The PDK used here is IHP SG13G2 with a modified .lib file: the timing, capacitance and power values were changed, while the .lef, .gds and wire RC files are unchanged. All results below are for the modified .lib, and differ from what the original PDK gives.

**src/rtl/fifo_uart_drain.sv**
```systemverilog
// rtl/fifo_uart_drain.sv - drains bytes from the async FIFO read side into UART 8N1 frames
module fifo_uart_drain #(
    parameter int CLKS_PER_BIT = 16,
    parameter int DATA_W       = 8,
    parameter int RD_LATENCY   = 1
) (
    input  logic              clk_d,
    input  logic              rst_n,
    input  logic              en,
    input  logic              read_permission,
    output logic              read_signal,
    input  logic [DATA_W-1:0] fifo_data,
    output logic              tx,
    output logic              busy,
    output logic [15:0]       byte_count
);

    localparam int BAUD_W = (CLKS_PER_BIT > 1) ? $clog2(CLKS_PER_BIT) : 1;
    localparam logic [BAUD_W-1:0] BAUD_LAST = BAUD_W'(CLKS_PER_BIT - 1);
    localparam logic [1:0]        WAIT_LAST = 2'(RD_LATENCY - 1);

    typedef enum logic [2:0] {IDLE, REQ, WAIT, START, DATA, STOP} state_t;

    state_t              state, state_next;
    logic [BAUD_W-1:0]   baud_cnt, baud_next;
    logic [2:0]          bit_cnt, bit_next;
    logic [1:0]          wait_cnt, wait_next;
    logic [DATA_W-1:0]   shift_reg, shift_next;
    logic                cnt_inc;
    logic                tx_next;
    logic                baud_last;

    assign baud_last = (baud_cnt == BAUD_LAST);

    always_ff @(posedge clk_d or negedge rst_n) begin
        if (!rst_n) begin
            state       <= IDLE;
            baud_cnt    <= '0;
            bit_cnt     <= '0;
            wait_cnt    <= '0;
            shift_reg   <= '0;
            tx          <= 1'b1;
            read_signal <= 1'b0;
            busy        <= 1'b0;
            byte_count  <= '0;
        end else begin
            state       <= state_next;
            baud_cnt    <= baud_next;
            bit_cnt     <= bit_next;
            wait_cnt    <= wait_next;
            shift_reg   <= shift_next;
            tx          <= tx_next;
            read_signal <= (state_next == REQ);
            busy        <= (state_next != IDLE);
            if (cnt_inc) begin
                byte_count <= byte_count + 16'd1;
            end
        end
    end

    // Outputs are registered from next-state values so they line up with the state they describe.
    always_comb begin
        state_next = state;
        baud_next  = baud_cnt;
        bit_next   = bit_cnt;
        wait_next  = wait_cnt;
        shift_next = shift_reg;
        cnt_inc    = 1'b0;
        case (state)
            IDLE: begin
                if (en && read_permission) begin
                    state_next = REQ;
                end
            end
            REQ: begin
                wait_next  = '0;
                state_next = WAIT;
            end
            WAIT: begin
                if (wait_cnt == WAIT_LAST) begin
                    shift_next = fifo_data;
                    baud_next  = '0;
                    state_next = START;
                end else begin
                    wait_next = wait_cnt + 2'd1;
                end
            end
            START: begin
                if (baud_last) begin
                    baud_next  = '0;
                    bit_next   = '0;
                    state_next = DATA;
                end else begin
                    baud_next = baud_cnt + 1'b1;
                end
            end
            DATA: begin
                if (baud_last) begin
                    baud_next  = '0;
                    shift_next = shift_reg >> 1;
                    if (bit_cnt == 3'd7) begin
                        state_next = STOP;
                    end else begin
                        bit_next = bit_cnt + 3'd1;
                    end
                end else begin
                    baud_next = baud_cnt + 1'b1;
                end
            end
            STOP: begin
                if (baud_last) begin
                    baud_next  = '0;
                    cnt_inc    = 1'b1;
                    state_next = IDLE;
                end else begin
                    baud_next = baud_cnt + 1'b1;
                end
            end
            default: state_next = IDLE;
        endcase

        case (state_next)
            START:   tx_next = 1'b0;
            DATA:    tx_next = shift_next[0];
            default: tx_next = 1'b1;
        endcase
    end

endmodule

```
**config.mk**
```make
export PLATFORM = ihp-sg13g2
export DESIGN_NAME = fifo_uart_drain
export DESIGN_NICKNAME = d
export VERILOG_FILES = /design/src/rtl/fifo_uart_drain.sv
export SDC_FILE = /design/constraint.sdc
export NUM_CORES = 1
export LEC_CHECK = 0
export BUFFER_PORTS_ARGS = -buffer_cell sg13g2_buf_4
export CORE_MARGIN = 20
export CORE_UTILIZATION = 36
export CTS_BUF_LIST = sg13g2_buf_8
export CTS_CLUSTER_SIZE = 5
export DETAILED_ROUTE_END_ITERATION = 10
export LIB_FILES = /design/modified/sg13g2_stdcell_typ_1p20V_25C.lib
export PLACE_DENSITY = 0.52
export SYNTH_ARGS = -nofsm -noshare
export SYNTH_HDL_FRONTEND = slang
export SYNTH_SLANG_ARGS = --single-unit
```
**constraint.sdc**
```tcl
create_clock -name clk_d -period 1.31 [get_ports clk_d]
set_clock_uncertainty 0.05 [all_clocks]
set_input_delay 0.131 -clock clk_d [delete_from_list [all_inputs] [get_ports clk_d]]
set_output_delay 0.131 -clock clk_d [all_outputs]
set_load 0.02 [all_outputs]
```
**ihp-sg13g2_excerpts/config.mk**
```make
# Excerpt of ihp-sg13g2/config.mk
# A value set with ?= is a default, which the design's own settings replace.
export DONT_USE_CELLS += \
sg13g2_lgcp_1 \
sg13g2_sighold \
sg13g2_slgcp_1 \
sg13g2_dfrbp_2
export CORE_MARGIN ?= 17.5
export PLACE_DENSITY ?= 0.65
export MIN_ROUTING_LAYER    ?= Metal2
export MAX_ROUTING_LAYER    ?= Metal5
```
**ihp-sg13g2_excerpts/tech.lef**
```lef
# Excerpt of ihp-sg13g2/lef/sg13g2_tech.lef
LAYER Metal1
  TYPE ROUTING ;
  DIRECTION HORIZONTAL ;
  PITCH 0.42 ;
  WIDTH 0.16 ;
END Metal1
LAYER Metal2
  TYPE ROUTING ;
  DIRECTION VERTICAL ;
  PITCH 0.48 ;
  WIDTH 0.20 ;
END Metal2
LAYER Metal3
  TYPE ROUTING ;
  DIRECTION HORIZONTAL ;
  PITCH 0.42 ;
  WIDTH 0.20 ;
END Metal3
LAYER Metal4
  TYPE ROUTING ;
  DIRECTION VERTICAL ;
  PITCH 0.48 ;
  WIDTH 0.20 ;
END Metal4
LAYER Metal5
  TYPE ROUTING ;
  DIRECTION HORIZONTAL ;
  PITCH 0.42 ;
  WIDTH 0.20 ;
END Metal5
# Excerpt of ihp-sg13g2/lef/sg13g2_stdcell.lef
SITE CoreSite
  CLASS CORE ;
  SIZE 0.48 BY 3.78 ;
END CoreSite
```
**ihp-sg13g2_excerpts/setRC.tcl**
```tcl
# Excerpt of ihp-sg13g2/setRC.tcl
# kohm/um and pF/um, for estimates until the routed wires are extracted.
set_layer_rc -layer Metal2 -resistance 2.53519E-03 -capacitance 1.69121E-04
set_layer_rc -layer Metal3 -resistance 1.54329E-03 -capacitance 1.82832E-04
set_layer_rc -layer Metal4 -resistance 6.31424E-04 -capacitance 1.66454E-04
set_layer_rc -layer Metal5 -resistance 6.84051E-04 -capacitance 8.57431E-05
set_wire_rc -signal -resistance 2.07259E-03 -capacitance 1.73072E-04
set_wire_rc -clock -resistance 2.48603E-03 -capacitance 1.44812E-04
```
**ihp-sg13g2_excerpts/modified/cells.lib**
```liberty
/* Modified .lib (not the original IHP SG13G2 values) */
/* An excerpt, not the whole library; the values are the modified ones that the flow read. Cells:
   for some kinds of gate, the type with the most total area after synthesis of the first run. It
   also covers part of the worst setup path after layout of the first run. Delay tables are given
   for some arcs of that path, cut to the rows and columns near its slews and loads. Where several
   tables fit an arc's edges, the slowest sets its delay; tables that set no delay on this path are
   left out. Further tables are examples, with their first few index points only. Other cells,
   attributes and tables are omitted. */
/* /design/modified/sg13g2_stdcell_typ_1p20V_25C.lib (modified) */
library (sg13g2_stdcell_typ_1p20V_25C) {
  delay_model : table_lookup;
  capacitive_load_unit (1,pf);
  leakage_power_unit : "1pW";
  time_unit : "1ns";
  voltage_unit : "1V";
  input_threshold_pct_fall : 50;
  input_threshold_pct_rise : 50;
  nom_voltage : 1.2;
  output_threshold_pct_fall : 50;
  output_threshold_pct_rise : 50;
  slew_lower_threshold_pct_fall : 20;
  slew_lower_threshold_pct_rise : 20;
  slew_upper_threshold_pct_fall : 80;
  slew_upper_threshold_pct_rise : 80;
  power_lut_template (POWER_7x7ds1) {
    variable_1 : input_transition_time;
    variable_2 : total_output_net_capacitance;
  }
  lu_table_template (TIMING_DELAY_7x7ds1) {
    variable_1 : input_net_transition;
    variable_2 : total_output_net_capacitance;
  }
  power_lut_template (passive_POWER_7x1ds1) {
    variable_1 : input_transition_time;
  }
  cell (sg13g2_a22oi_1) {
    area : 10.8486;
    cell_leakage_power : 130.533;
    pin (Y) {
      direction : "output";
      function : "!((A1*A2)+(B1*B2))";
      timing () {
        related_pin : "A1";
        timing_sense : negative_unate;
        timing_type : combinational;
        cell_rise (TIMING_DELAY_7x7ds1) {
          index_1 ("0.0186, 0.0966, 0.174");
          index_2 ("0.001, 0.0234");
          values ( \
            "0.0292007, 0.100197", \
            "0.0442951, 0.118182", \
            "0.0532713, 0.133153" \
          );
        }
      }
    }
    pin (A1) {
      direction : "input";
      capacitance : 0.00437609;
    }
    pin (A2) {
      direction : "input";
      capacitance : 0.00436492;
    }
    pin (B1) {
      direction : "input";
      capacitance : 0.0042834;
    }
    pin (B2) {
      direction : "input";
      capacitance : 0.0042517;
    }
  }
  cell (sg13g2_and2_1) {
    area : 9.072;
    cell_leakage_power : 99.0792;
    pin (X) {
      direction : "output";
      function : "(A*B)";
    }
    pin (A) {
      direction : "input";
      capacitance : 0.00287309;
    }
    pin (B) {
      direction : "input";
      capacitance : 0.00286582;
    }
  }
  cell (sg13g2_and4_1) {
    area : 14.5152;
    pin (X) {
      direction : "output";
      function : "(A*B*C*D)";
      timing () {
        related_pin : "B";
        timing_sense : positive_unate;
        timing_type : combinational;
        cell_rise (TIMING_DELAY_7x7ds1) {
          index_1 ("0.0966, 0.174");
          index_2 ("0.001, 0.0234, 0.039, 0.0648");
          values ( \
            "0.0926571, 0.141922, 0.16873, 0.211562", \
            "0.10653, 0.156657, 0.183574, 0.2265" \
          );
        }
      }
    }
    pin (A) {
      direction : "input";
      capacitance : 0.00267784;
    }
    pin (B) {
      direction : "input";
      capacitance : 0.00282024;
    }
    pin (C) {
      direction : "input";
      capacitance : 0.00281504;
    }
    pin (D) {
      direction : "input";
      capacitance : 0.00282404;
    }
  }
  cell (sg13g2_buf_8) {
    area : 23.5872;
    cell_leakage_power : 457.175;
    pin (X) {
      direction : "output";
      function : "A";
      timing () {
        related_pin : "A";
        timing_sense : positive_unate;
        timing_type : combinational;
        cell_rise (TIMING_DELAY_7x7ds1) {
          index_1 ("0.0186, 0.0966, 0.174");
          index_2 ("0.001, 0.1872");
          values ( \
            "0.0368745, 0.0849493", \
            "0.0618278, 0.110679", \
            "0.0780622, 0.128209" \
          );
        }
      }
    }
    pin (A) {
      direction : "input";
      capacitance : 0.0121634;
    }
  }
  cell (sg13g2_dfrbpq_1) {
    area : 48.9888;
    cell_leakage_power : 454.359;
    pin (Q) {
      direction : "output";
      function : "IQ";
      timing () {
        related_pin : "CLK";
        timing_sense : non_unate;
        timing_type : rising_edge;
        cell_rise (TIMING_DELAY_7x7ds1) {
          index_1 ("0.0186, 0.0966, 0.174");
          index_2 ("0.001, 0.0234, 0.039");
          values ( \
            "0.139118, 0.197185, 0.235736", \
            "0.172556, 0.231135, 0.269789", \
            "0.195401, 0.253873, 0.292517" \
          );
        }
      }
    }
    pin (CLK) {
      direction : "input";
      capacitance : 0.00288047;
      internal_power () {
        rise_power (passive_POWER_7x1ds1) {
          index_1 ("0.0186, 0.0966, 0.174");
          values ( \
            "0.0104945, 0.0101275, 0.0101526" \
          );
        }
      }
    }
    pin (D) {
      direction : "input";
      capacitance : 0.0014764;
    }
    pin (RESET_B) {
      direction : "input";
      capacitance : 0.00529013;
    }
    ff (IQ,IQN) {
      clear : "RESET_B'";
      clocked_on : "CLK";
      next_state : "D";
    }
  }
  cell (sg13g2_inv_1) {
    area : 5.4432;
    cell_leakage_power : 73.0837;
    pin (Y) {
      direction : "output";
      function : "!(A)";
      timing () {
        related_pin : "A";
        timing_sense : negative_unate;
        timing_type : combinational;
        cell_rise (TIMING_DELAY_7x7ds1) {
          index_1 ("0.0186, 0.0966");
          index_2 ("0.001, 0.0234, 0.039");
          values ( \
            "0.0178913, 0.0738603, 0.111479", \
            "0.0346551, 0.11082, 0.149938" \
          );
        }
      }
    }
    pin (A) {
      direction : "input";
      capacitance : 0.00275275;
    }
  }
  cell (sg13g2_nand2_1) {
    area : 7.2576;
    cell_leakage_power : 54.4346;
    pin (Y) {
      direction : "output";
      function : "!(A*B)";
    }
    pin (A) {
      direction : "input";
      capacitance : 0.00265506;
    }
    pin (B) {
      direction : "input";
      capacitance : 0.00273987;
    }
  }
  cell (sg13g2_nand3_1) {
    area : 9.072;
    pin (Y) {
      direction : "output";
      function : "!(A*B*C)";
      timing () {
        related_pin : "B";
        timing_sense : negative_unate;
        timing_type : combinational;
        cell_fall (TIMING_DELAY_7x7ds1) {
          index_1 ("0.0186, 0.0966, 0.174");
          index_2 ("0.001, 0.0234, 0.039");
          values ( \
            "0.0506491, 0.179211, 0.267562", \
            "0.0753359, 0.211912, 0.300708", \
            "0.0916151, 0.24188, 0.332227" \
          );
        }
      }
    }
    pin (A) {
      direction : "input";
      capacitance : 0.00264939;
    }
    pin (B) {
      direction : "input";
      capacitance : 0.00276873;
    }
    pin (C) {
      direction : "input";
      capacitance : 0.00274084;
    }
  }
  cell (sg13g2_nand4_1) {
    area : 10.8864;
    pin (Y) {
      direction : "output";
      function : "!(A*B*C*D)";
      timing () {
        related_pin : "D";
        timing_sense : negative_unate;
        timing_type : combinational;
        cell_fall (TIMING_DELAY_7x7ds1) {
          index_1 ("0.0966, 0.174");
          index_2 ("0.001, 0.0234");
          values ( \
            "0.103354, 0.275486", \
            "0.120175, 0.297764" \
          );
        }
      }
    }
    pin (A) {
      direction : "input";
      capacitance : 0.00264135;
    }
    pin (B) {
      direction : "input";
      capacitance : 0.00276951;
    }
    pin (C) {
      direction : "input";
      capacitance : 0.00278674;
    }
    pin (D) {
      direction : "input";
      capacitance : 0.00275939;
    }
  }
  cell (sg13g2_nor2_1) {
    area : 7.2576;
    cell_leakage_power : 59.7049;
    pin (Y) {
      direction : "output";
      function : "!(A+B)";
    }
    pin (A) {
      direction : "input";
      capacitance : 0.00346638;
    }
    pin (B) {
      direction : "input";
      capacitance : 0.00332773;
    }
  }
  cell (sg13g2_nor4_2) {
    area : 21.7728;
    pin (Y) {
      direction : "output";
      function : "!(A+B+C+D)";
      timing () {
        related_pin : "B";
        timing_sense : negative_unate;
        timing_type : combinational;
        cell_rise (TIMING_DELAY_7x7ds1) {
          index_1 ("0.0186, 0.0966, 0.174");
          index_2 ("0.001, 0.0468, 0.078");
          values ( \
            "0.0691613, 0.247786, 0.36772", \
            "0.0856518, 0.26514, 0.385314", \
            "0.0963846, 0.278942, 0.39937" \
          );
        }
      }
    }
    pin (A) {
      direction : "input";
      capacitance : 0.00656512;
    }
    pin (B) {
      direction : "input";
      capacitance : 0.00651756;
    }
    pin (C) {
      direction : "input";
      capacitance : 0.00646615;
    }
    pin (D) {
      direction : "input";
      capacitance : 0.00630873;
    }
  }
  cell (sg13g2_o21ai_1) {
    area : 9.072;
    cell_leakage_power : 98.7792;
    pin (Y) {
      direction : "output";
      function : "!((A1+A2)*B1)";
      timing () {
        related_pin : "A1";
        timing_sense : negative_unate;
        timing_type : combinational;
        cell_rise (TIMING_DELAY_7x7ds1) {
          index_1 ("0.0186, 0.0966");
          index_2 ("0.001, 0.0234");
          values ( \
            "0.0340892, 0.11405", \
            "0.0486276, 0.130576" \
          );
        }
      }
      internal_power () {
        related_pin : "B1";
        rise_power (POWER_7x7ds1) {
          index_1 ("0.0186, 0.0966");
          index_2 ("0.001, 0.0234, 0.039");
          values ( \
            "0.00153626, 0.00200214, 0.00199522", \
            "0.00139714, 0.00178803, 0.00182338" \
          );
        }
      }
    }
    pin (A1) {
      direction : "input";
      capacitance : 0.00360756;
    }
    pin (A2) {
      direction : "input";
      capacitance : 0.00357444;
    }
    pin (B1) {
      direction : "input";
      capacitance : 0.0034343;
    }
  }
  cell (sg13g2_or2_1) {
    area : 9.072;
    cell_leakage_power : 87.3202;
    pin (X) {
      direction : "output";
      function : "(A+B)";
      timing () {
        related_pin : "A";
        timing_sense : positive_unate;
        timing_type : combinational;
        cell_rise (TIMING_DELAY_7x7ds1) {
          index_1 ("0.0186, 0.0966, 0.174");
          index_2 ("0.001, 0.0234, 0.039");
          values ( \
            "0.0310017, 0.0672876, 0.0911757", \
            "0.0514417, 0.0880154, 0.111933", \
            "0.0646234, 0.101675, 0.12557" \
          );
        }
      }
    }
    pin (A) {
      direction : "input";
      capacitance : 0.00306125;
    }
    pin (B) {
      direction : "input";
      capacitance : 0.00284843;
    }
  }
  cell (sg13g2_xnor2_1) {
    area : 14.5152;
    cell_leakage_power : 190.872;
    pin (Y) {
      direction : "output";
      function : "!(A^B)";
      timing () {
        related_pin : "B";
        timing_sense : positive_unate;
        timing_type : combinational;
        when : "A";
        cell_fall (TIMING_DELAY_7x7ds1) {
          index_1 ("0.0966, 0.174");
          index_2 ("0.001, 0.0234");
          values ( \
            "0.0946018, 0.179835", \
            "0.113521, 0.199807" \
          );
        }
      }
      internal_power () {
        related_pin : "B";
        rise_power (POWER_7x7ds1) {
          index_1 ("0.0186, 0.0966");
          index_2 ("0.001, 0.0234, 0.039");
          values ( \
            "0.00771602, 0.00768395, 0.0075089", \
            "0.00738895, 0.00754187, 0.00750471" \
          );
        }
      }
    }
    pin (A) {
      direction : "input";
      capacitance : 0.00579044;
    }
    pin (B) {
      direction : "input";
      capacitance : 0.00524096;
    }
  }
}
```
(results with the modified .lib)
# The excerpt's cells in the synthesized netlist of the first run
[synth_cell_usage] cell_type="dfrbpq_1" count=39 area_um2=1910.6
[synth_cell_usage] cell_type="o21ai_1" count=23 area_um2=208.7
[synth_cell_usage] cell_type="xnor2_1" count=12 area_um2=174.2
[synth_cell_usage] cell_type="a22oi_1" count=11 area_um2=119.3
[synth_cell_usage] cell_type="inv_1" count=21 area_um2=114.3
[synth_cell_usage] cell_type="nand2_1" count=15 area_um2=108.9
[synth_cell_usage] cell_type="nor2_1" count=15 area_um2=108.9
[synth_cell_usage] cell_type="nand3_1" count=10 area_um2=90.7
[synth_cell_usage] cell_type="nand4_1" count=5 area_um2=54.4
[synth_cell_usage] cell_type="buf_8" count=2 area_um2=47.2
[synth_cell_usage] cell_type="and2_1" count=5 area_um2=45.4
[synth_cell_usage] cell_type="and4_1" count=3 area_um2=43.5
[synth_cell_usage] cell_type="nor4_2" count=1 area_um2=21.8
[synth_cell_usage] cell_type="or2_1" count=2 area_um2=18.1
[synth_cell_usage] cell_type="types not in the excerpt (11)" count=38 area_um2=410.1
[synth_cell_usage] cell_type="total" count=202 area_um2=3476.0

# Cell delays on the worst setup path of the routed design of the first run
# With extracted wires. A load is pins plus wire; the timer also models wire resistance, so a delay can differ from the table's value at that load.
[layout_launch] path_kind="register to register" launch_clk_at_ns=0.1192
[layout_arcs] cell_type="dfrbpq_1" arc="CLK to Q" edge_in_out="rise to rise" wire_delay_in_ns=0.0000 input_transition_ns=0.0185 load_pF=0.0338 arc_delay_ns=0.2226
[layout_arcs] cell_type="and4_1" arc="B to X" edge_in_out="rise to rise" wire_delay_in_ns=0.0003 input_transition_ns=0.1266 load_pF=0.0295 arc_delay_ns=0.1579
[layout_arcs] cell_type="nand3_1" arc="B to Y" edge_in_out="rise to fall" wire_delay_in_ns=0.0005 input_transition_ns=0.0809 load_pF=0.0140 arc_delay_ns=0.1489
[layout_arcs] cell_type="nor4_2" arc="B to Y" edge_in_out="fall to rise" wire_delay_in_ns=0.0001 input_transition_ns=0.1436 load_pF=0.0146 arc_delay_ns=0.1461
[layout_arcs] cell_type="nand4_1" arc="D to Y" edge_in_out="rise to fall" wire_delay_in_ns=0.0002 input_transition_ns=0.1188 load_pF=0.0058 arc_delay_ns=0.1451
[layout_arcs] cell_type="xnor2_1" arc="B to Y" edge_in_out="fall to fall" wire_delay_in_ns=0.0000 input_transition_ns=0.1059 load_pF=0.0018 arc_delay_ns=0.0999
[layout_path_end] arrival_time_ns=1.0408 required_ns=1.2728 setup_slack_ns=0.2320

(results with the modified .lib)
==> results of run 1 <==
final cells by class:
cell class | instances | share of cell area
sequential | 39 | 0.457
clock inverter | 1 | 0.00130
timing repair buffer | 48 | 0.136
multi-input combinational | 135 | 0.328
clock buffer | 9 | 0.0508
inverter | 21 | 0.0274
through the flow:
step	setup WS (ns)	area (µm²)	power (mW)
3_5_place_dp	0.242	3960	1.57
5_1_grt	0.165	4180	2.31
4_1_cts	0.238	4180	2.27
3_3_place_gp	0.257	3960	1.57
6_report	0.232	4180	2.25
2_1_floorplan	0.302	3480	1.53
how the worst max path moves through the flow:
stage	startpoint	cells after the start	endpoint	slack (ns)
floorplan	baud_cnt[0]	6	byte_count[12]	0.30
global placement	baud_cnt[0]	5	byte_count[12]	0.26
detailed placement	baud_cnt[0]	5	byte_count[12]	0.24
CTS	baud_cnt[0]	5	byte_count[12]	0.24
global route	baud_cnt[0]	5	byte_count[12]	0.16
finish	baud_cnt[0]	5	byte_count[12]	0.23
worst reg2reg max path, delay by kind of cell (launching register included):
family,cells,stage delay (ns)
XOR/XNOR,1,0.10
AND/OR/NAND/NOR,4,0.61
flip-flops,1,0.22
placed cells by master (no fill, tap or decap), drive strengths merged, types with 5 or more instances in the layout:
cell	count
xnor2	12
nand4	5
xor2	6
a22oi	11
o21ai	23
nand2	15
buf	57
inv	22
nor3	5
nor2	15
dfrbpq	39
a21oi	9
nand3	10
and2	5
per-layer routing:
metal | up-vias | track usage | routed length, µm
Metal4 | 0 | 0 | 79
Metal5 | - | 0 | 0
Metal1 | 830 | - | -
Metal2 | 671 | 0.116 | 3290
Metal3 | 16 | 0.0751 | 2720
kinds of logic (layout without fill, tap and decap cells):
logic type	Yosys count	count (layout)	share of synthesized area
AOI/OAI and AO/OA	47	47	0.134
xor gates and xnor gates	18	18	0.0752
buffers and inverters	28	79	0.0569
DFF	39	39	0.550
and+or+nand+nor	70	70	0.184
power breakdown:
part	switching (mW)	internal (mW)
Combinational	0.0264	0.0162
Clock	0.350	0.336
Sequential	0.00347	1.51
==> impl_metrics.toml, run 1 <==
[worst_setup_path]
cpLargestDelayFamily = "simple AND/OR/NAND/NOR gates"
timing.rr.start = "baud_cnt[0]"
timing.setup.critical_path_class = "register to register"
worstSetupEndpointType = "register"
critical_path.startpoint_type = "register"
r2r_setup_slack_ns = 0.23
crit_path_top_delay_cell = "dfrbpq_1"
timing.critical_path.required_ns = 1.27
worst_r2r_path_depth = 5
slowest_delay_ns = 0.22
worst-endpoint-arrival_ns = 1.04
timing.critical_path.fanout_max = 8
crit-reg2reg-capture = "byte_count[12]"
crit_path_cell_trace = "and4_1 > nand3_1 > nor4_2 > nand4_1 > xnor2_1"
critical_path_buf_inv_count = 0

[synthesis]
postSynthNetCount = 214
ys_top_cells_by_area = "dfrbpq_1 55%, o21ai_1 6.0%, xnor2_1 5.0%, a22oi_1 3.4%, inv_1 3.3%"
postSynthAreaPerCell_um2 = 17.2
synth_top_area_cell = "dfrbpq_1"
most_frequent_cells_after_synthesis = "39 x dfrbpq_1, 23 x o21ai_1, 21 x inv_1"
synth_cells = 202
combined_area_of_all_synthesized_cells_um2 = 3480
ys_ff_latch = 39
unique_cell_type_count_in_the_yosys_netlist = 25
synth_warnings = 1
seq_area_frac_synth = 0.550
yosysMostFrequentCell = "dfrbpq_1"
proportion_of_netlist_area_held_by_the_largest_area_contributor = 0.550
ys_dominant_reg_cell = "dfrbpq_1"

[place]
detailed_placer_s_ending_hpwl_um = 4580
port_buffers = 30
dpl.cell_count = 243
routabilityCongestion = 0.487

[finish]
syn2layout_area_growth_pct = 20.1
drive_gt1_frac = 0.166
multi_input_area_um2 = 1370
largest_register_ff_count = 16
design.final.nets = 266
layout.filler_cells = 557
register_area_um2 = 1910
layout.cells.non_filler = 253
final_util = 0.451
diodes = 0

[cts]
numCtsBuffers = 9
clock_tree_from_tritoncts = "done"
ctsRootBufferMaster = "buf_8"
cts-htree-levels = 3
clk-insertion-delay-late_ns = 0.12
holdBufCountCts = 0
cts.repair_timing.setup_buffer_count = 0
cts_resized = 0
cts_buffer_depth = 2
clock-sinks = 39
path_clk_slew_ns = 0.02

[sta]
final_hold_viol_count = 0
period_share = 0.823
worst-slew-pin-transition_ns = 0.204
report.final.slew_viol_count = 0
fanout_violations = 0
timing.max_slew.rel_slack = 0.919
rsz0062_at_grt = "false"
hold_slack_ns = 0.0887
period_minus_slack_ns = 1.08
setup_viol_count_final = 0
max_freq_mhz = 928
setup_tns_after_final_layout_ns = 0

[routing]
via_density_per_instance = 6.00
route.detailed.wl_per_inst_um = 24.1
ant_nets = 0
drc = 0
finalWirelength_um = 6100
detail_route.iter0.violations = 74
drt_pass1_iterations = 4
vias = 1517

[pwr]
peakVddDrop_mv = 5.86
pwr_density_cell_nw_per_um2 = 538
static-leakage-power_nw = 394

[job]
max_cap_violations = 0

[global_route]
grt_usage = 0.0465
grt-ovfl-total = 0
grt_pass1_vias = 1594
antenna_found_initial = 0
grt_pass1_wl_um = 9840
pin_count_of_the_biggest_net_entering_global_routing = 9

[status]
outcome = "completed"

[min_path]
min-delay-start = "fifo_data[7]"
whs_endpoint = "shift_reg[7]"
hold_path.class = "input pin to register"
min_path_cells = 3

[floorplanning]
ios = 31
placement_rows = 25
floorplan.tapcells = 0
coreArea_um2 = 9250
design.die.area_um2 = 19100
die_h_um = 138
die_outline_width_um = 138
floorplan.initialDensity = 0.376
No activity file was read; power rests on OpenSTA's default activity.
==> run 2: changes to the inputs <==
--- a/config.mk
+++ b/config.mk
@@ -5,6 +5,7 @@
 export SDC_FILE = /design/constraint.sdc
 export NUM_CORES = 1
 export LEC_CHECK = 0
+export ABC_AREA = 1
 export BUFFER_PORTS_ARGS = -buffer_cell sg13g2_buf_4
 export CORE_MARGIN = 20
 export CORE_UTILIZATION = 36
@@ -12,7 +13,7 @@
 export CTS_CLUSTER_SIZE = 5
 export DETAILED_ROUTE_END_ITERATION = 10
 export LIB_FILES = /design/modified/sg13g2_stdcell_typ_1p20V_25C.lib
-export PLACE_DENSITY = 0.52
+export PLACE_DENSITY = 0.55
 export SYNTH_ARGS = -nofsm -noshare
 export SYNTH_HDL_FRONTEND = slang
 export SYNTH_SLANG_ARGS = --single-unit
==> constraint.sdc (replaced) <==
create_clock -name clk_d -period 0.9 [get_ports clk_d]
set_clock_uncertainty 0.05 [all_clocks]
set_input_delay 0.09 -clock clk_d [delete_from_list [all_inputs] [get_ports clk_d]]
set_output_delay 0.09 -clock clk_d [all_outputs]
set_load 0.02 [all_outputs]
(results with the modified .lib)
==> impl_metrics.toml, run 2 <==
[status]
outcome = "complete, but fails checks"
failed_checks = "setup timing"

[cts]
clock-sinks = 39
clock_tree_from_tritoncts = "done"
clk-insertion-delay-late_ns = 0.12
holdBufCountCts = 0
cts_buffer_depth = 2
numCtsBuffers = 9
cts-htree-levels = 3
ctsRootBufferMaster = "buf_8"
path_clk_slew_ns = 0.02

[global_route]
grt_pass1_vias = 1610
grt_pass1_wl_um = 9320
grt_usage = 0.0474
pin_count_of_the_biggest_net_entering_global_routing = 9
grt-ovfl-total = 0
antenna_found_initial = 0

[place]
dpl.cell_count = 281
port_buffers = 30
placed_area_um2 = 4120
detailed_placer_s_ending_hpwl_um = 4500
routabilityCongestion = 0.495
place_ws_ns = -0.0661

[worst_setup_path]
r2r_setup_slack_ns = -0.08
worstSetupEndpointType = "register"
timing.setup.critical_path_class = "register to register"
critical_path.startpoint_type = "register"
timing.critical_path.required_ns = 0.86
worst-endpoint-arrival_ns = 0.94
timing.critical_path.fanout_max = 3

[finish]
mostFrequentLayoutCells = "47 x inv_1, 45 x buf_1, 33 x dfrbpq_1"
layout.cells.non_filler = 303
stdcell_area_um2 = 4490
diodes = 0
syn2layout_area_growth_pct = 36.2
design.final.nets = 310
layout.cells.most_common = "inv_1"
layout.filler_cells = 501
largest_register_ff_count = 16
drive_gt1_frac = 0.281

[pwr]
seq_power_share = 0.669
power.net_switching_mw = 0.564
p_int_mw = 2.75
p_total_mw = 3.31
swShare = 0.170
static-leakage-power_nw = 322
share_comb_of_total_power = 0.019
clock_power_share = 0.312
peakVddDrop_mv = 11.6
pwr_density_cell_nw_per_um2 = 738

[sta]
rsz0062_at_grt = "true"
fanout_violations = 0
setup_tns_after_final_layout_ns = -0.266
setup_slack_ns = -0.0820
period_minus_slack_ns = 0.982
setup_viol_count_final = 8
timing.max_slew.rel_slack = 0.937
report.final.slew_viol_count = 0
max_freq_mhz = 1020
period_share = 1.09
final_hold_viol_count = 0
worst-slew-pin-transition_ns = 0.158

[routing]
finalWirelength_um = 5750
via_density_per_instance = 4.97
ant_nets = 0
drc = 0
route.detailed.wl_per_inst_um = 19.0
detail_route.iter0.violations = 40
drt_pass1_iterations = 4
vias = 1505

[min_path]
hold_path.class = "input pin to register"

[synthesis]
yosysMostFrequentCell = "inv_1"
synth_cells = 206
synth_top_area_cell = "dfrbpq_1"
most_frequent_cells_after_synthesis = "43 x inv_1, 39 x dfrbpq_1, 26 x nor2_1"
seq_area_frac_synth = 0.580
unique_cell_type_count_in_the_yosys_netlist = 24
combined_area_of_all_synthesized_cells_um2 = 3290
ys_dominant_reg_cell = "dfrbpq_1"
synth_warnings = 1
postSynthNetCount = 218
ys_top_cells_by_area = "dfrbpq_1 58%, inv_1 7.1%, nor2_1 5.7%, o21ai_1 4.7%, nand2_1 4.0%"
postSynthAreaPerCell_um2 = 16.0
proportion_of_netlist_area_held_by_the_largest_area_contributor = 0.580
ys_ff_latch = 39

[floorplanning]
placement_rows = 24
floorplan.initialDensity = 0.382
die_outline_width_um = 136
design.die.area_um2 = 18400
floorplan.tapcells = 0
ios = 31
coreArea_um2 = 8620
die_h_um = 136

[job]
max_cap_violations = 0
==> run 2: worst paths after layout <==
| kind | depth (start not counted) | end | start |
|---|---|---|---|
| min in group asynchronous | 1 | byte_count[8] | rst_n |
| hold / removal | 3 | shift_reg[7] | fifo_data[7] |
| setup reg to reg | 10 | byte_count[11] | baud_cnt[2] |
| setup / recovery | 10 | byte_count[11] | baud_cnt[2] |
| hold reg to reg | 2 | bit_cnt[1] | bit_cnt[1] |
| max in group asynchronous | 2 | state[0] | rst_n |
==> run 2: critical path, stage by stage, from the launching register on <==
cell and delay [ns]:
dfrbpq_1 0.16, nand3_1 0.12, nor2_2 0.06, nand2_2 0.06
nor2b_2 0.04, and2_2 0.06, and2_2 0.06, nand2_2 0.05
nor3_2 0.09, nand2_2 0.05, xnor2_1 0.08
==> run 2: what timing repair did <==
item,4_1_cts,5_1_grt
setup buffers,5,7
endpoints found under the setup margin,8,29
gates resized for setup,4,14
pin swaps,2,5
==> run 2: cell type report <==
type / count / area (µm²) / share of cell area
inverter: 43 / 240 / 0.0534
clock inverter: 7 / 38.1 / 0.00849
timing repair buffer: 81 / 822 / 0.183
multi-input combinational: 124 / 1250 / 0.279
clock buffer: 9 / 212 / 0.0473
sequential: 39 / 1920 / 0.428
==> run 2: power groups by stage <==
stage          combinational (mW)  sequential, mW  clock [mW]
2_1_floorplan              0.0139            2.22           0
3_3_place_gp               0.0658            2.22           0
3_5_place_dp               0.0658            2.22           0
4_1_cts                    0.0663            2.21        1.07
5_1_grt                    0.0722            2.22        1.14
6_report                   0.0643            2.22        1.03
==> run 2: logic make-up after synthesis <==
family | after synthesis | share of synthesized area
xor gates and xnor gates | 9 | 0.0397
buffers and inverters | 43 | 0.0710
AOI/OAI and AO/OA | 35 | 0.101
and+or+nand+nor | 80 | 0.208
DFF | 39 | 0.580
==> run 2: metrics by stage <==
stage	hold WS, ns	utilization
final	0.0371	0.520
after global routing	0.0433	0.520
after CTS	0.0292	0.512
after detailed placement	0.164	0.478
after global placement	0.158	0.478
after floorplan	0.115	-
==> run 2: routing by layer <==
| layer | share of wire | global-route usage | wire [µm] | vias to the layer above |
|---|---|---|---|---|
| Metal1 | - | - | - | 878 |
| Metal4 | 0.0042 | 0 | 24 | 0 |
| Metal3 | 0.44 | 0.0761 | 2540 | 6 |
| Metal5 | 0 | 0 | 0 | - |
| Metal2 | 0.55 | 0.118 | 3180 | 621 |
==> run 3: changes to the inputs <==
--- a/config.mk
+++ b/config.mk
@@ -6,14 +6,14 @@
 export NUM_CORES = 1
 export LEC_CHECK = 0
 export ABC_AREA = 1
-export BUFFER_PORTS_ARGS = -buffer_cell sg13g2_buf_4
 export CORE_MARGIN = 20
 export CORE_UTILIZATION = 36
 export CTS_BUF_LIST = sg13g2_buf_8
 export CTS_CLUSTER_SIZE = 5
 export DETAILED_ROUTE_END_ITERATION = 10
+export DONT_BUFFER_PORTS = 1
 export LIB_FILES = /design/modified/sg13g2_stdcell_typ_1p20V_25C.lib
-export PLACE_DENSITY = 0.55
+export PLACE_DENSITY = 0.51
 export SYNTH_ARGS = -nofsm -noshare
 export SYNTH_HDL_FRONTEND = slang
 export SYNTH_SLANG_ARGS = --single-unit
(results with the modified .lib)
==> impl_metrics.toml, run 3 (synthesized netlist as in run 2, its figures left out) <==
[job]
max_cap_violations = 0

[cts]
clock-sinks = 39
path_clk_slew_ns = 0.02
clk-insertion-delay-late_ns = 0.12
cts_buffer_depth = 2
cts-htree-levels = 3
ctsRootBufferMaster = "buf_8"
clock_tree_from_tritoncts = "done"
numCtsBuffers = 9

[pwr]
pwr_density_cell_nw_per_um2 = 788
swShare = 0.168
peakVddDrop_mv = 4.82
static-leakage-power_nw = 345
power.net_switching_mw = 0.549
share_comb_of_total_power = 0.006
clock_power_share = 0.318
p_int_mw = 2.73
seq_power_share = 0.676

[sta]
report.final.slew_viol_count = 0
worst-slew-pin-transition_ns = 0.130
setup_viol_count_final = 12
hold_slack_ns = 0.0106
setup_slack_ns = -0.0993
period_share = 1.11
timing.max_slew.rel_slack = 0.948
rsz0062_at_grt = "true"
max_freq_mhz = 1000
final_hold_viol_count = 0
period_minus_slack_ns = 0.999
fanout_violations = 0

[finish]
largest_register_ff_count = 16
design.final.nets = 286
mostFrequentLayoutCells = "46 x inv_1, 46 x buf_1, 34 x dfrbpq_1"
drive_gt1_frac = 0.223
stdcell_area_um2 = 4160
diodes = 0
syn2layout_area_growth_pct = 26.2

[routing]
drc = 0
vias = 1515
routed_length_on_metal2_um = 3450
ant_nets = 0
drt_pass1_iterations = 6
routed_wl_metal3_um = 2610
route.detailed.wl_per_inst_um = 22.0
detailroute.wirelength.metal4_um = 68
finalWirelength_um = 6120
via_density_per_instance = 5.45
detail_route.iter0.violations = 63

[floorplanning]
floorplan.tapcells = 0
coreArea_um2 = 8620
die_h_um = 136
placement_rows = 24
floorplan.initialDensity = 0.382
ios = 31
die_outline_width_um = 136
design.die.area_um2 = 18400

[place]
placed_area_um2 = 3640
place_ws_ns = -0.129
port_buffers = 0
routabilityCongestion = 0.513
detailed_placer_s_ending_hpwl_um = 4370

[worst_setup_path]
critical_path_buf_inv_count = 1
worst-endpoint-arrival_ns = 0.95
startpoint = "baud_cnt[2]"
timing.critical_path.required_ns = 0.85
crit_path_top_delay_cell = "dfrbpq_1"
worstSetupEndpointType = "register"
timing.critical_path.fanout_max = 2
timing.setup.critical_path_class = "register to register"
critical_path.startpoint_type = "register"
timing.rr.start = "baud_cnt[2]"
slowest_delay_ns = 0.15
crit_path_cell_trace = "nand3_1 > buf_2 > nor2_2 > nand2_2 > nor2b_2 > and2_2 > and2_2 > nand2_2 > nor3_2 > nand2_2 > xnor2_1"
cpLargestDelayFamily = "simple AND/OR/NAND/NOR gates"
timing.critical_path.mode_cell = "nand2_2"

[global_route]
antenna_found_initial = 0
grt_usage = 0.0483
grt_pass1_vias = 1583
grt_pass1_wl_um = 9550
grt-ovfl-total = 0
pin_count_of_the_biggest_net_entering_global_routing = 40

[status]
outcome = "complete, but fails checks"
failed_checks = "setup timing"

[min_path]
hold_path.class = "input pin to async pin"
run 3: changes by cell type in the layout (fill, tap and decap cells not counted), sizes merged:
cell / change
buf: -25
dlygate4sd3: +1
inv: -1
run 3: power by group through the flow:
stage	logic [mW]	registers, mW	clock network, mW
floorplan	0.0139	2.22	0
global placement	0.0167	2.22	0
detailed placement	0.0173	2.22	0
CTS	0.0193	2.21	1.06
global route	0.0222	2.21	1.14
finish	0.0198	2.21	1.04
run 3: final timing paths:
check                      slack [ns]             end  cells after the start
max                              -0.1  byte_count[11]                     11
min                              0.01   byte_count[6]                      0
max reg2reg                      -0.1  byte_count[11]                     11
min reg2reg                      0.19     baud_cnt[2]                      2
max in group asynchronous        0.76     baud_cnt[3]                      0
min in group clk_d               0.01    shift_reg[4]                      2
run 3: area by class of cell:
cell class / count / area, µm²
Clock inverter: 6 / 32.7
Clock buffer: 9 / 212
Inverter: 43 / 250
Sequential cell: 39 / 1920
Timing Repair Buffer: 57 / 475
Multi-Input combinational cell: 124 / 1270
Fill cell: 512 / 4460
run 3: timing repair:
| action | in CTS | in global routing |
|---|---|---|
| resized for setup | 15 | 19 |
| pin swaps | 7 | 7 |
| endpoints found under the setup margin | 20 | 31 |
| hold buffers | 1 | 0 |
| gates cloned | 0 | 0 |
| setup buffers | 44 | 9 |
| hold endpoints to repair | 1 | 0 |
run 3: metal layers:
layer | up-vias | track usage | share of wire
Metal5 | - | 0 | 0
Metal3 | 12 | 0.0761 | 0.43
Metal1 | 828 | - | -
Metal4 | 0 | 0 | 0.011
Metal2 | 675 | 0.123 | 0.56
run 3: stage by stage:
step	utilization	power, mW	instances	TNS [ns]
4_1_cts	0.471	3.29	276	-0.761
3_5_place_dp	0.422	2.24	245	-0.687
3_3_place_gp	0.422	2.24	245	-0.345
5_1_grt	0.482	3.38	278	-1.68
6_report	0.482	3.28	278	-0.577
2_1_floorplan	-	2.24	206	-0.660
run 3: worst register-to-register path, stage delays in order (launching register included):
cell and delay (ns):
dfrbpq_1 0.15, nand3_1 0.08, buf_2 0.06, nor2_2 0.04, nand2_2 0.06, nor2b_2 0.04
and2_2 0.07, and2_2 0.06, nand2_2 0.05, nor3_2 0.07, nand2_2 0.05, xnor2_1 0.09
